**config.mk**
```make
export PLATFORM = ihp-sg13g2
export DESIGN_NAME = multiply_divide_unit
export DESIGN_NICKNAME = d
export VERILOG_FILES = /design/src/rtl/multiply_divide_unit_pkg.sv /design/src/rtl/multiply_divide_unit.sv
export SDC_FILE = /design/constraint.sdc
export NUM_CORES = 1
export LEC_CHECK = 0
export BUFFER_PORTS_ARGS = -buffer_cell sg13g2_buf_4
export CORE_ASPECT_RATIO = 1.1
export CORE_MARGIN = 17
export CORE_UTILIZATION = 45
export DETAILED_ROUTE_END_ITERATION = 6
export PLACE_DENSITY = 0.69
export RECOVER_POWER = 50
export SLEW_MARGIN = 20
export SYNTH_ARGS = -nofsm -noshare
export SYNTH_HDL_FRONTEND = slang
export SYNTH_SLANG_ARGS = --single-unit
```
**constraint.sdc**
```tcl
create_clock -name clk -period 4.9 [get_ports clk]
set_clock_uncertainty 0.1 [all_clocks]
set_input_delay 0.98 -clock clk [delete_from_list [all_inputs] [get_ports clk]]
set_output_delay 0.98 -clock clk [all_outputs]
set_load 0.02 [all_outputs]
```
**src/rtl/multiply_divide_unit_pkg.sv**
```systemverilog
// Shared op codes, state encoding and decode helpers for the
// iterative multiply/divide unit.
package multiply_divide_unit_pkg;

    localparam int MD_OP_WIDTH = 3;

    localparam logic [MD_OP_WIDTH-1:0] MD_OP_MUL  = 3'd0;
    localparam logic [MD_OP_WIDTH-1:0] MD_OP_MULU = 3'd1;
    localparam logic [MD_OP_WIDTH-1:0] MD_OP_DIV  = 3'd2;
    localparam logic [MD_OP_WIDTH-1:0] MD_OP_DIVU = 3'd3;
    localparam logic [MD_OP_WIDTH-1:0] MD_OP_MTHI = 3'd4;
    localparam logic [MD_OP_WIDTH-1:0] MD_OP_MTLO = 3'd5;

    typedef enum logic [1:0] {
        MD_IDLE = 2'd0,
        MD_CALC = 2'd1,
        MD_FIX  = 2'd2
    } md_state_t;

    function automatic logic md_is_arith(input logic [MD_OP_WIDTH-1:0] op);
        return (op == MD_OP_MUL) || (op == MD_OP_MULU) ||
               (op == MD_OP_DIV) || (op == MD_OP_DIVU);
    endfunction

    function automatic logic md_is_signed(input logic [MD_OP_WIDTH-1:0] op);
        return (op == MD_OP_MUL) || (op == MD_OP_DIV);
    endfunction

    function automatic logic md_is_div(input logic [MD_OP_WIDTH-1:0] op);
        return (op == MD_OP_DIV) || (op == MD_OP_DIVU);
    endfunction

endpackage

```
**src/rtl/multiply_divide_unit.sv**
```systemverilog
// Iterative one-bit-per-cycle multiply/divide unit owning HI/LO.
// Multiply and divide share one accumulator, operand register and counter.
module multiply_divide_unit
    import multiply_divide_unit_pkg::*;
#(
    parameter int DATA_WIDTH = 32
) (
    input  logic                   clk,
    input  logic                   rst_n,
    input  logic                   start,
    input  logic [MD_OP_WIDTH-1:0] op,
    input  logic [DATA_WIDTH-1:0]  rs,
    input  logic [DATA_WIDTH-1:0]  rt,
    input  logic                   flush,
    output logic                   busy,
    output logic                   done,
    output logic [DATA_WIDTH-1:0]  hi,
    output logic [DATA_WIDTH-1:0]  lo
);

    localparam int W  = DATA_WIDTH;
    localparam int CW = $clog2(DATA_WIDTH + 1);
    localparam logic [CW-1:0] LAST = CW'(DATA_WIDTH - 1);

    md_state_t state;
    md_state_t state_next;

    logic [2*W-1:0] acc;
    logic [W-1:0]   opnd;
    logic [CW-1:0]  cnt;
    logic           div_mode;
    logic           neg_res;
    logic           neg_rem;
    logic           div_zero;

    logic           accept;
    logic           op_signed;
    logic [W-1:0]   abs_rs;
    logic [W-1:0]   abs_rt;
    logic [2*W-1:0] step_acc;
    logic [W:0]     mul_sum;
    logic [W:0]     rem_sh;
    logic [W:0]     rem_diff;
    logic [2*W-1:0] prod;
    logic [W-1:0]   fix_hi;
    logic [W-1:0]   fix_lo;

    assign busy      = (state != MD_IDLE);
    assign accept    = (state == MD_IDLE) && start && !flush;
    assign op_signed = md_is_signed(op);
    assign abs_rs    = (op_signed && rs[W-1]) ? -rs : rs;
    assign abs_rt    = (op_signed && rt[W-1]) ? -rt : rt;

    always_ff @(posedge clk or negedge rst_n) begin
        if (!rst_n) begin
            state <= MD_IDLE;
        end else begin
            state <= state_next;
        end
    end

    always_comb begin
        state_next = state;
        unique case (state)
            MD_IDLE: begin
                if (accept && md_is_arith(op)) begin
                    state_next = MD_CALC;
                end
            end
            MD_CALC: begin
                if (flush) begin
                    state_next = MD_IDLE;
                end else if (cnt == LAST) begin
                    state_next = MD_FIX;
                end
            end
            MD_FIX: begin
                state_next = MD_IDLE;
            end
            default: begin
                state_next = MD_IDLE;
            end
        endcase
    end

    // Multiply: add multiplicand into the upper half, shift right.
    // Divide: shift left, trial-subtract divisor from the remainder.
    always_comb begin
        mul_sum  = {1'b0, acc[2*W-1:W]} + {1'b0, (acc[0] ? opnd : '0)};
        rem_sh   = {acc[2*W-1:W], acc[W-1]};
        rem_diff = rem_sh - {1'b0, opnd};
        step_acc = {mul_sum, acc[W-1:1]};
        if (div_mode) begin
            if (!rem_diff[W]) begin
                step_acc = {rem_diff[W-1:0], acc[W-2:0], 1'b1};
            end else begin
                step_acc = {rem_sh[W-1:0], acc[W-2:0], 1'b0};
            end
        end
    end

    // Divide by zero leaves |rs| as remainder; restoring its sign gives rs back.
    always_comb begin
        prod   = neg_res ? -acc : acc;
        fix_hi = prod[2*W-1:W];
        fix_lo = prod[W-1:0];
        if (div_mode) begin
            fix_hi = neg_rem ? -acc[2*W-1:W] : acc[2*W-1:W];
            fix_lo = (neg_res && !div_zero) ? -acc[W-1:0] : acc[W-1:0];
        end
    end

    always_ff @(posedge clk or negedge rst_n) begin
        if (!rst_n) begin
            acc      <= '0;
            opnd     <= '0;
            cnt      <= '0;
            div_mode <= 1'b0;
            neg_res  <= 1'b0;
            neg_rem  <= 1'b0;
            div_zero <= 1'b0;
            done     <= 1'b0;
            hi       <= '0;
            lo       <= '0;
        end else begin
            done <= 1'b0;
            unique case (state)
                MD_IDLE: begin
                    if (accept) begin
                        if (md_is_arith(op)) begin
                            div_mode <= md_is_div(op);
                            neg_res  <= op_signed && (rs[W-1] ^ rt[W-1]);
                            neg_rem  <= op_signed && rs[W-1];
                            div_zero <= (rt == '0);
                            cnt      <= '0;
                            if (md_is_div(op)) begin
                                acc  <= {{W{1'b0}}, abs_rs};
                                opnd <= abs_rt;
                            end else begin
                                acc  <= {{W{1'b0}}, abs_rt};
                                opnd <= abs_rs;
                            end
                        end else if (op == MD_OP_MTHI) begin
                            hi <= rs;
                        end else if (op == MD_OP_MTLO) begin
                            lo <= rs;
                        end
                    end
                end
                MD_CALC: begin
                    if (!flush) begin
                        acc <= step_acc;
                        cnt <= cnt + 1'b1;
                    end
                end
                MD_FIX: begin
                    if (!flush) begin
                        hi   <= fix_hi;
                        lo   <= fix_lo;
                        done <= 1'b1;
                    end
                end
                default: begin
                end
            endcase
        end
    end

endmodule

```
# After elaboration in Yosys (flattened, before gate mapping)
# Cells that the tools add are included.
# word_totals
regBits	173
input_bits	71
output_inout_bits	66
# op_classes
n_addsub	8
eq_ne	18
reduce_logical	25
bitwise	1
mux	37
# op_table
operator	count
$mux 32	18
$mux 64	6
$neg 32->32	4
$pmux 32 s2	2
$pmux 64 s2	1
$neg 64->64	1
$add 32x32->33	1
$sub 33x32->33	1
$logic_not 32->1	1
$mux 6	3
$pmux 6 s2	1
$ne 2x2->1 const B	5
$ne 2x1->1 const B	4
$logic_and 1x1->1	7
$add 6x1->6 const B	1
$eq 3x2->1 const B	2
$eq 3x3->1 const B	2
$eq 6x5->1 const B	1
$mux 2	3
$reduce_and 6->1	1
$reduce_bool 2->1	3
$logic_or 1x1->1	5
$reduce_and 5->1	1
$pmux 2 s2	1
other kinds (12)	14

# Depth between registers and ports, before layout
# Gate-level depths: netlist (run 1).
# logic_depth
ltp_word	8
mapped_depth	20
mapped_depth_nobuf	13

# Worst setup path after synthesis (run 1)
# No wires, ideal clock.
# synth_timing
path_type	input to register
startpoint	input rt[1]
endpoint	register opnd[31]
t_arrival_ns	3.014
n_path_buf	5
setup_slack_ns	1.661
cell_stages	18
cell_sequence	buf_4 -> nor4_2 -> and4_1 -> buf_2 -> nand4_1 -> or4_1 -> buf_1 -> or4_1 -> buf_1 -> or4_1 -> or2_1 -> buf_4 -> nor4_2 -> and3_1 -> nand2b_1 -> and2_1 -> a221oi_1 -> a21oi_1
# synth_via
elab_chain_len	3
# synth_lines
item	line	source
from (decl)	multiply_divide_unit.sv:13	input logic [DATA_WIDTH-1:0] rt,
$neg 32->32	multiply_divide_unit.sv:52	assign abs_rt = (op_signed && rt[W-1]) ? -rt : rt;
$mux 32	multiply_divide_unit.sv:52	
$mux 32	multiply_divide_unit.sv:136	if (md_is_div(op)) begin
to (signal assigned)	multiply_divide_unit.sv:138	opnd <= abs_rt;
to (signal assigned)	multiply_divide_unit.sv:141	opnd <= abs_rs;
to (decl)	multiply_divide_unit.sv:29	logic [W-1:0] opnd;
# Every way passes these cells.
# A chain may end at the register's enable or synchronous reset.

# Final worst setup path (run 1)
# layout_timing
startpoint	register acc[37]
endpoint	register acc[35]
# layout_via
elab_chain_len	5
# layout_lines
item	line	source
from (decl)	multiply_divide_unit.sv:28	logic [2*W-1:0] acc;
from (signal assigned)	multiply_divide_unit.sv:137	acc <= {{W{1'b0}}, abs_rs};
from (signal assigned)	multiply_divide_unit.sv:140	acc <= {{W{1'b0}}, abs_rt};
from (signal assigned)	multiply_divide_unit.sv:152	acc <= step_acc;
$sub 33x32->33	multiply_divide_unit.sv:91	rem_diff = rem_sh - {1'b0, opnd};
$mux 64	multiply_divide_unit.sv:94	if (!rem_diff[W]) begin
$mux 64	multiply_divide_unit.sv:93	if (div_mode) begin
$mux 64	multiply_divide_unit.sv:151	if (!flush) begin
$pmux 64 s2	multiply_divide_unit.sv:127	unique case (state)
# Every way passes these cells. The select of a mux whose other input is x is not followed.

==> impl_metrics.tcl, run 1 <==
set metrics [dict create \
    status "complete, but fails checks" \
    failed_checks "max-fanout violations" \
    insertion_delay_ps 390 \
    yosys_warnings 1 \
    cts_setup_buffers 0 \
    vdd_drop_max_mv 4.20 \
    drive_gt1_frac 0.0572 \
    hold_viol 0 \
    num_vias 17042 \
    fin_ws_ps 1470 \
    syn_nets 2412 \
    yosys-top-cells-area "dfrbpq_1, o21ai_1, xnor2_1" \
    wirelength_metal2_um 37000 \
    synthCells 2341 \
    drv_fanout 1 \
    power.total_mw 7.08 \
    pwr_density_cell_nw_per_um2 224 \
    fill_cells 3946 \
    ctsLongestPathBuffers 3 \
    syn_area_per_cell_um2 12.5 \
    grt_overflow 0 \
    wl_per_cell_um 31.3 \
    clkTransAtPathRegs_ps 30 \
    yosysUniqueCellTypes 35 \
    post-place-ws_ps 1410 \
    hpwl_um 62800 \
    first_pass_iters 5 \
    vias_per_cell 6.92 \
    max_slew_margin 0.680 \
    drv_cap 0 \
    multiInputGateArea_um2 17900 \
    startpoint_type "register" \
    routed_wl_um 77000 \
    gp_congestion 0.538 \
    grt_antenna_before_repair 0 \
    cts.sinks 173 \
    synth_ff_type "dfrbpq_1" \
    syn_area_um2 29200 \
    drt_iter0_drc 1461 \
    synth.most_common_cell "nand2_1" \
    htree_levels 5 \
    route.metal3.wl_um 34100 \
    row_count 70 \
    rsz0062_at_grt "false" \
    grt_pass1_vias 16293 \
    timing.fmax_ghz 0.292 \
    setup-violations-final 0 \
    worstPathArrival_ps 3580 \
    ys_seq_elements 173 \
    grt_max_degree 17 \
    gr-usage-all-layers 0.120 \
    diodes 0 \
    fp.coreArea_um2 64100 \
    synth_top_area_frac 0.290 \
    cts_resized 0 \
    io_pins 137 \
    cts_tree "done" \
    critPathKind "reg2reg" \
    cp-end-kind "register" \
    die_h_um 301 \
    syn2layout_area_growth_pct 7.86 \
    synth_common_cells "nand2_1, o21ai_1, a21oi_1" \
    yosysSeqAreaShare 0.290 \
    tns_ps 0 \
    drc_errors 0 \
    crit_fanout 8 \
    slew_viol_final 0 \
    highest_layer "Metal5" \
    seq_area_um2 8480 \
    min_period_ps 3430 \
    die_area_um2 83500 \
    hold_buffers 0 \
    leakagePower_nw 2180 \
    cp.required_ps 5050 \
    postRouteAntennaNets 0 \
    finalCritPeriodShare 0.699 \
    start_util 0.456 \
    synth_top_cell_by_area "dfrbpq_1" \
    nNetsFinal 2523 \
    grt_pass1_wl_um 117000 \
    tap_cells 0 \
    hp-class "reg2reg" \
    cts_made_buffers 49 \
    tightest_slew_ps 803 \
    io_buffer_count 136 \
    die_w_um 277 \
    cts_root_buf "buf_8" \
    wl_metal4_um 5840 \
]
## critical path: stages, from the launching register on
cell and delay [ps]:
dfrbpq_1 230, buf_1 170, nand2b_1 90, a221oi_1 100
or3_1 200, nor4_1 330, o21ai_1 270, a22oi_1 390
o21ai_1 130, nand3b_1 70, xnor2_1 240, buf_1 300
buf_1 240, nand3b_1 130, xnor2_1 100, a21oi_1 80
o21ai_1 100
## stage by stage
step / util / cell area (µm²) / hold slack (ps) / instances
finish: 0.492 / 31500 / 178 / 2463
global placement: 0.474 / 30400 / 177 / 2401
floorplan: - / 29200 / 161 / 2341
global route: 0.492 / 31500 / 197 / 2463
detailed placement: 0.474 / 30400 / 181 / 2401
CTS: 0.499 / 32000 / 189 / 2463
## cells by family after synthesis
logic type	count (synthesis)	share of synthesized area
compound gates	655	0.216
flops	173	0.290
xor+xnor	232	0.115
mux	62	0.0385
buf+inv	375	0.0964
simple gates	844	0.244
## routing by layer
metal | vias to the layer above | track usage
Metal5 | - | 0
Metal2 | 8046 | 0.301
Metal4 | 8 | 0.00760
Metal1 | 8182 | -
Metal3 | 806 | 0.187
## power by group
group / total, mW / internal, mW / switching, mW
logic: 2.90 / 1.12 / 1.78
registers: 2.70 / 2.39 / 0.303
clock network: 1.48 / 0.978 / 0.505
## layout by cell type, fill, tap and decap left out, types with 63 or more instances in the layout
cell	instances
inv_1	98
nand2_1	299
a21oi_1	262
buf_4	74
xor2_1	63
o21ai_1	277
buf_1	276
xnor2_1	169
nor2_1	209
dfrbpq_1	173
## state kept, by name, summed over array words and instances (netlist names)
| register | flops |
|---|---|
| acc | 64 |
| cnt | 6 |
| div_mode | 1 |
| div_zero | 1 |
| done | 1 |
| hi | 32 |
| lo | 32 |
| neg_rem | 1 |
| neg_res | 1 |
| opnd | 32 |
| state | 2 |
## area by class of cell
class | count | area share
Clock buffer | 49 | 0.0477
Clock inverter | 13 | 0.00224
Inverter | 85 | 0.0147
Multi-Input combinational cell | 1793 | 0.569
Sequential cell | 173 | 0.269
Timing Repair Buffer | 350 | 0.0976
## final timing paths
check | start | end | slack, ps | cells past startpoint
worst max-delay path | acc[37]$_DFFE_PN0P_ | acc[35]$_DFFE_PN0P_ | 1470 | 16
worst min-delay path | hi[0]$_DFFE_PN0P_ | hi[0]$_DFFE_PN0P_ | 180 | 2
worst max register to register | acc[37]$_DFFE_PN0P_ | acc[35]$_DFFE_PN0P_ | 1470 | 16
worst min register to register | hi[0]$_DFFE_PN0P_ | hi[0]$_DFFE_PN0P_ | 180 | 2
max in group asynchronous | rst_n | acc[36]$_DFFE_PN0P_ | 2710 | 5
min in group asynchronous | rst_n | lo[20]$_DFFE_PN0P_ | 820 | 1
(Power assumes the default switching activity.)
==> run 2, diff against run 1 <==
--- a/config.mk
+++ b/config.mk
@@ -5,6 +5,7 @@
 export SDC_FILE = /design/constraint.sdc
 export NUM_CORES = 1
 export LEC_CHECK = 0
+export ABC_AREA = 1
 export BUFFER_PORTS_ARGS = -buffer_cell sg13g2_buf_4
 export CORE_ASPECT_RATIO = 1.1
 export CORE_MARGIN = 17
==> constraint.sdc (replaced) <==
create_clock -name clk -period 3.35 [get_ports clk]
set_clock_uncertainty 0.1 [all_clocks]
set_input_delay 0.67 -clock clk [delete_from_list [all_inputs] [get_ports clk]]
set_output_delay 0.67 -clock clk [all_outputs]
set_load 0.02 [all_outputs]
==> run 2 against run 1 <==
Net effect:
- the flow finishes with violations (max-fanout violations, negative setup slack)
- routed wire length rose by 5.5%
- critical path type unchanged
- register-to-register slack got worse by 2100 ps
- via count rose by 10%
- synthesized area decreased by 12%
- first-iteration DRC count is 25% higher
==> impl_metrics.tcl, run 2 <==
set metrics [dict create \
    rr_startpoint "acc[1]$_DFFE_PN0P_" \
    yosys.area_share.simple 0.283 \
    vdd_drop_max_mv 11.1 \
    drv_fanout 1 \
    pwr_density_cell_nw_per_um2 334 \
    row_count 65 \
    fill_cells 2948 \
    critPathMaxStageDelay_ps 190 \
    grt_pass1_wl_um 119000 \
    gr-usage-all-layers 0.137 \
    crit_fanout 3 \
    drt_iter0_drc 1826 \
    cp.buffers_inverters 3 \
    num_vias 18774 \
    first_pass_iters 5 \
    startpoint_type "register" \
    syn2layout_area_growth_pct 35.8 \
    drive_gt1_frac 0.146 \
    status "complete, but fails checks" \
    min_path_cells 2 \
    postRouteAntennaNets 0 \
    grt_pass1_vias 17091 \
    failed_checks "max-fanout violations, negative setup slack" \
    hold_viol 0 \
    layout_commonest_cell "buf_1" \
    seq_area_um2 8490 \
    syn_area_um2 25600 \
    min_period_ps 4000 \
    multiInputGateArea_um2 14900 \
    path_delay_family "simple AND/OR/NAND/NOR gates" \
    syn_area_per_cell_um2 11.7 \
    io_buffer_count 136 \
    tns_ps -22580 \
    synth_top_area_frac 0.331 \
    r2r_cells 40 \
    die_h_um 284 \
    yosysUniqueCellTypes 31 \
    cts_tree "done" \
    synth_compound_area_frac 0.224 \
    yosysSeqAreaShare 0.331 \
    die_area_um2 74300 \
    drv_cap 0 \
    yosys-top-cells-area "dfrbpq_1, nand2_1, a21oi_1" \
    synth.most_common_cell "nand2_1" \
    worstHoldEndpoint "hi[14]$_DFFE_PN0P_" \
    syn_nets 2257 \
    clkTransAtPathRegs_ps 30 \
    critPathMostFrequentCell "nand2_2" \
    timing.fmax_ghz 0.250 \
    worstPathArrival_ps 4150 \
    io_pins 137 \
    max_slew_margin 0.820 \
    cts.sinks 173 \
    cts_made_buffers 49 \
    grt_overflow 0 \
    leakagePower_nw 1550 \
    tightest_slew_ps 451 \
    tap_cells 0 \
    grt_max_degree 17 \
    hp-class "reg2reg" \
    synth-xor-area-share 0.0527 \
    die_w_um 261 \
    rsz0062_at_grt "true" \
    grt_antenna_before_repair 0 \
    synth_ff_type "dfrbpq_1" \
    yosys_warnings 1 \
    wl_per_cell_um 27.1 \
    vias_per_cell 6.27 \
    fp.coreArea_um2 55800 \
    slew_viol_final 0 \
    ctsLongestPathBuffers 3 \
    r2r_end "hi[30]$_DFFE_PN0P_" \
    dpl-instance-area_um2 29800 \
    setup-violations-final 86 \
    cp-end-kind "register" \
    synth_common_cells "nand2_1, inv_1, a21oi_1" \
    drc_errors 0 \
    hpwl_um 57600 \
    min_from "hi[14]$_DFFE_PN0P_" \
    whs_ps 193 \
    final_core_util 0.623 \
    layout_common_cells "buf_1, nand2_1, inv_1, a21oi_1, o21ai_1" \
    synthCells 2186 \
    fin_ws_ps -648 \
    reg2reg_slack_ps -650 \
    start_util 0.459 \
    crit_slowest_cell "dfrbpq_2" \
    synth_comb_area_leader "simple AND/OR/NAND/NOR gates" \
    insertion_delay_ps 380 \
    cp.required_ps 3500 \
    gp_congestion 0.518 \
    synth_mux_area_frac 0.000709 \
    routed_wl_um 81200 \
    finalCritPeriodShare 1.19 \
    ys_seq_elements 173 \
    critPathKind "reg2reg" \
    nNetsFinal 3052 \
    synth_top_cell_by_area "dfrbpq_1" \
    htree_levels 5 \
    cts_root_buf "buf_8" \
    regMostFlops "acc" \
    largest_register_ffs 64 \
    final_design_area_no_fill_um2 34800 \
    post-place-ws_ps -427 \
    diodes 0 \
]
==> run 2: per-layer routing <==
metal / GRT usage / routed length [µm] / vias to the layer above
Metal4: 0.0204 / 9640 / 28
Metal2: 0.347 / 38500 / 8477
Metal5: 0 / 220 / -
Metal3: 0.199 / 32800 / 1330
Metal1: - / - / 8939
==> run 2: power by group <==
part	total, mW	switching, mW	internal, mW
Combinational	5.46	3.12	2.34
Sequential	3.97	0.411	3.56
Clock	2.18	0.750	1.43
Total	11.6	4.28	7.34
==> run 2: kinds of logic (layout without fill, tap and decap cells) <==
family | after synthesis | in the layout
simple gates | 874 | 874
compound gates | 601 | 601
buf+inv | 444 | 1250
flops | 173 | 173
xor+xnor | 93 | 93
mux | 1 | 1
==> run 2: how the worst max path moves through the flow <==
stage                  startpoint                   to  slack (ps)  cells after the start
2_1_floorplan               rt[0]  acc[30]$_DFFE_PN0P_        -220                     44
3_3_place_gp                rs[0]  acc[28]$_DFFE_PN0P_        -370                     37
3_5_place_dp                rt[1]  acc[30]$_DFFE_PN0P_        -430                     43
4_1_cts        acc[0]$_DFFE_PN0P_   hi[30]$_DFFE_PN0P_        -240                     37
5_1_grt        acc[1]$_DFFE_PN0P_   hi[29]$_DFFE_PN0P_        -870                     40
6_report       acc[1]$_DFFE_PN0P_   hi[30]$_DFFE_PN0P_        -650                     40
==> run 2: cell type report <==
| class | count | area share |
|---|---|---|
| clock inverter | 13 | 0.00203 |
| inverter | 262 | 0.0437 |
| sequential | 173 | 0.244 |
| multi-input combinational | 1569 | 0.429 |
| clock buffer | 49 | 0.0433 |
| timing repair buffer | 926 | 0.238 |
==> run 2: timing repair <==
| item | in CTS | in global routing |
|---|---|---|
| pin swaps | 24 | 91 |
| resized for setup | 35 | 183 |
| setup endpoints to repair | 64 | 89 |
| hold endpoints to repair | 0 | 0 |
| setup buffers | 327 | 127 |
| hold buffers | 0 | 0 |
==> run 2: metrics by stage <==
step / cells / total power, mW
floorplan: 2186 / 6.73
global placement: 2587 / 8.31
detailed placement: 2587 / 8.42
CTS: 2975 / 10.9
global route: 2992 / 12.3
finish: 2992 / 11.6
==> run 2: worst min-delay path: cells and delay by family, from the launching register on <==
kind            cells  cell delay [ps]
compound gates      1               50
buf+inv             1               30
flops               1              170
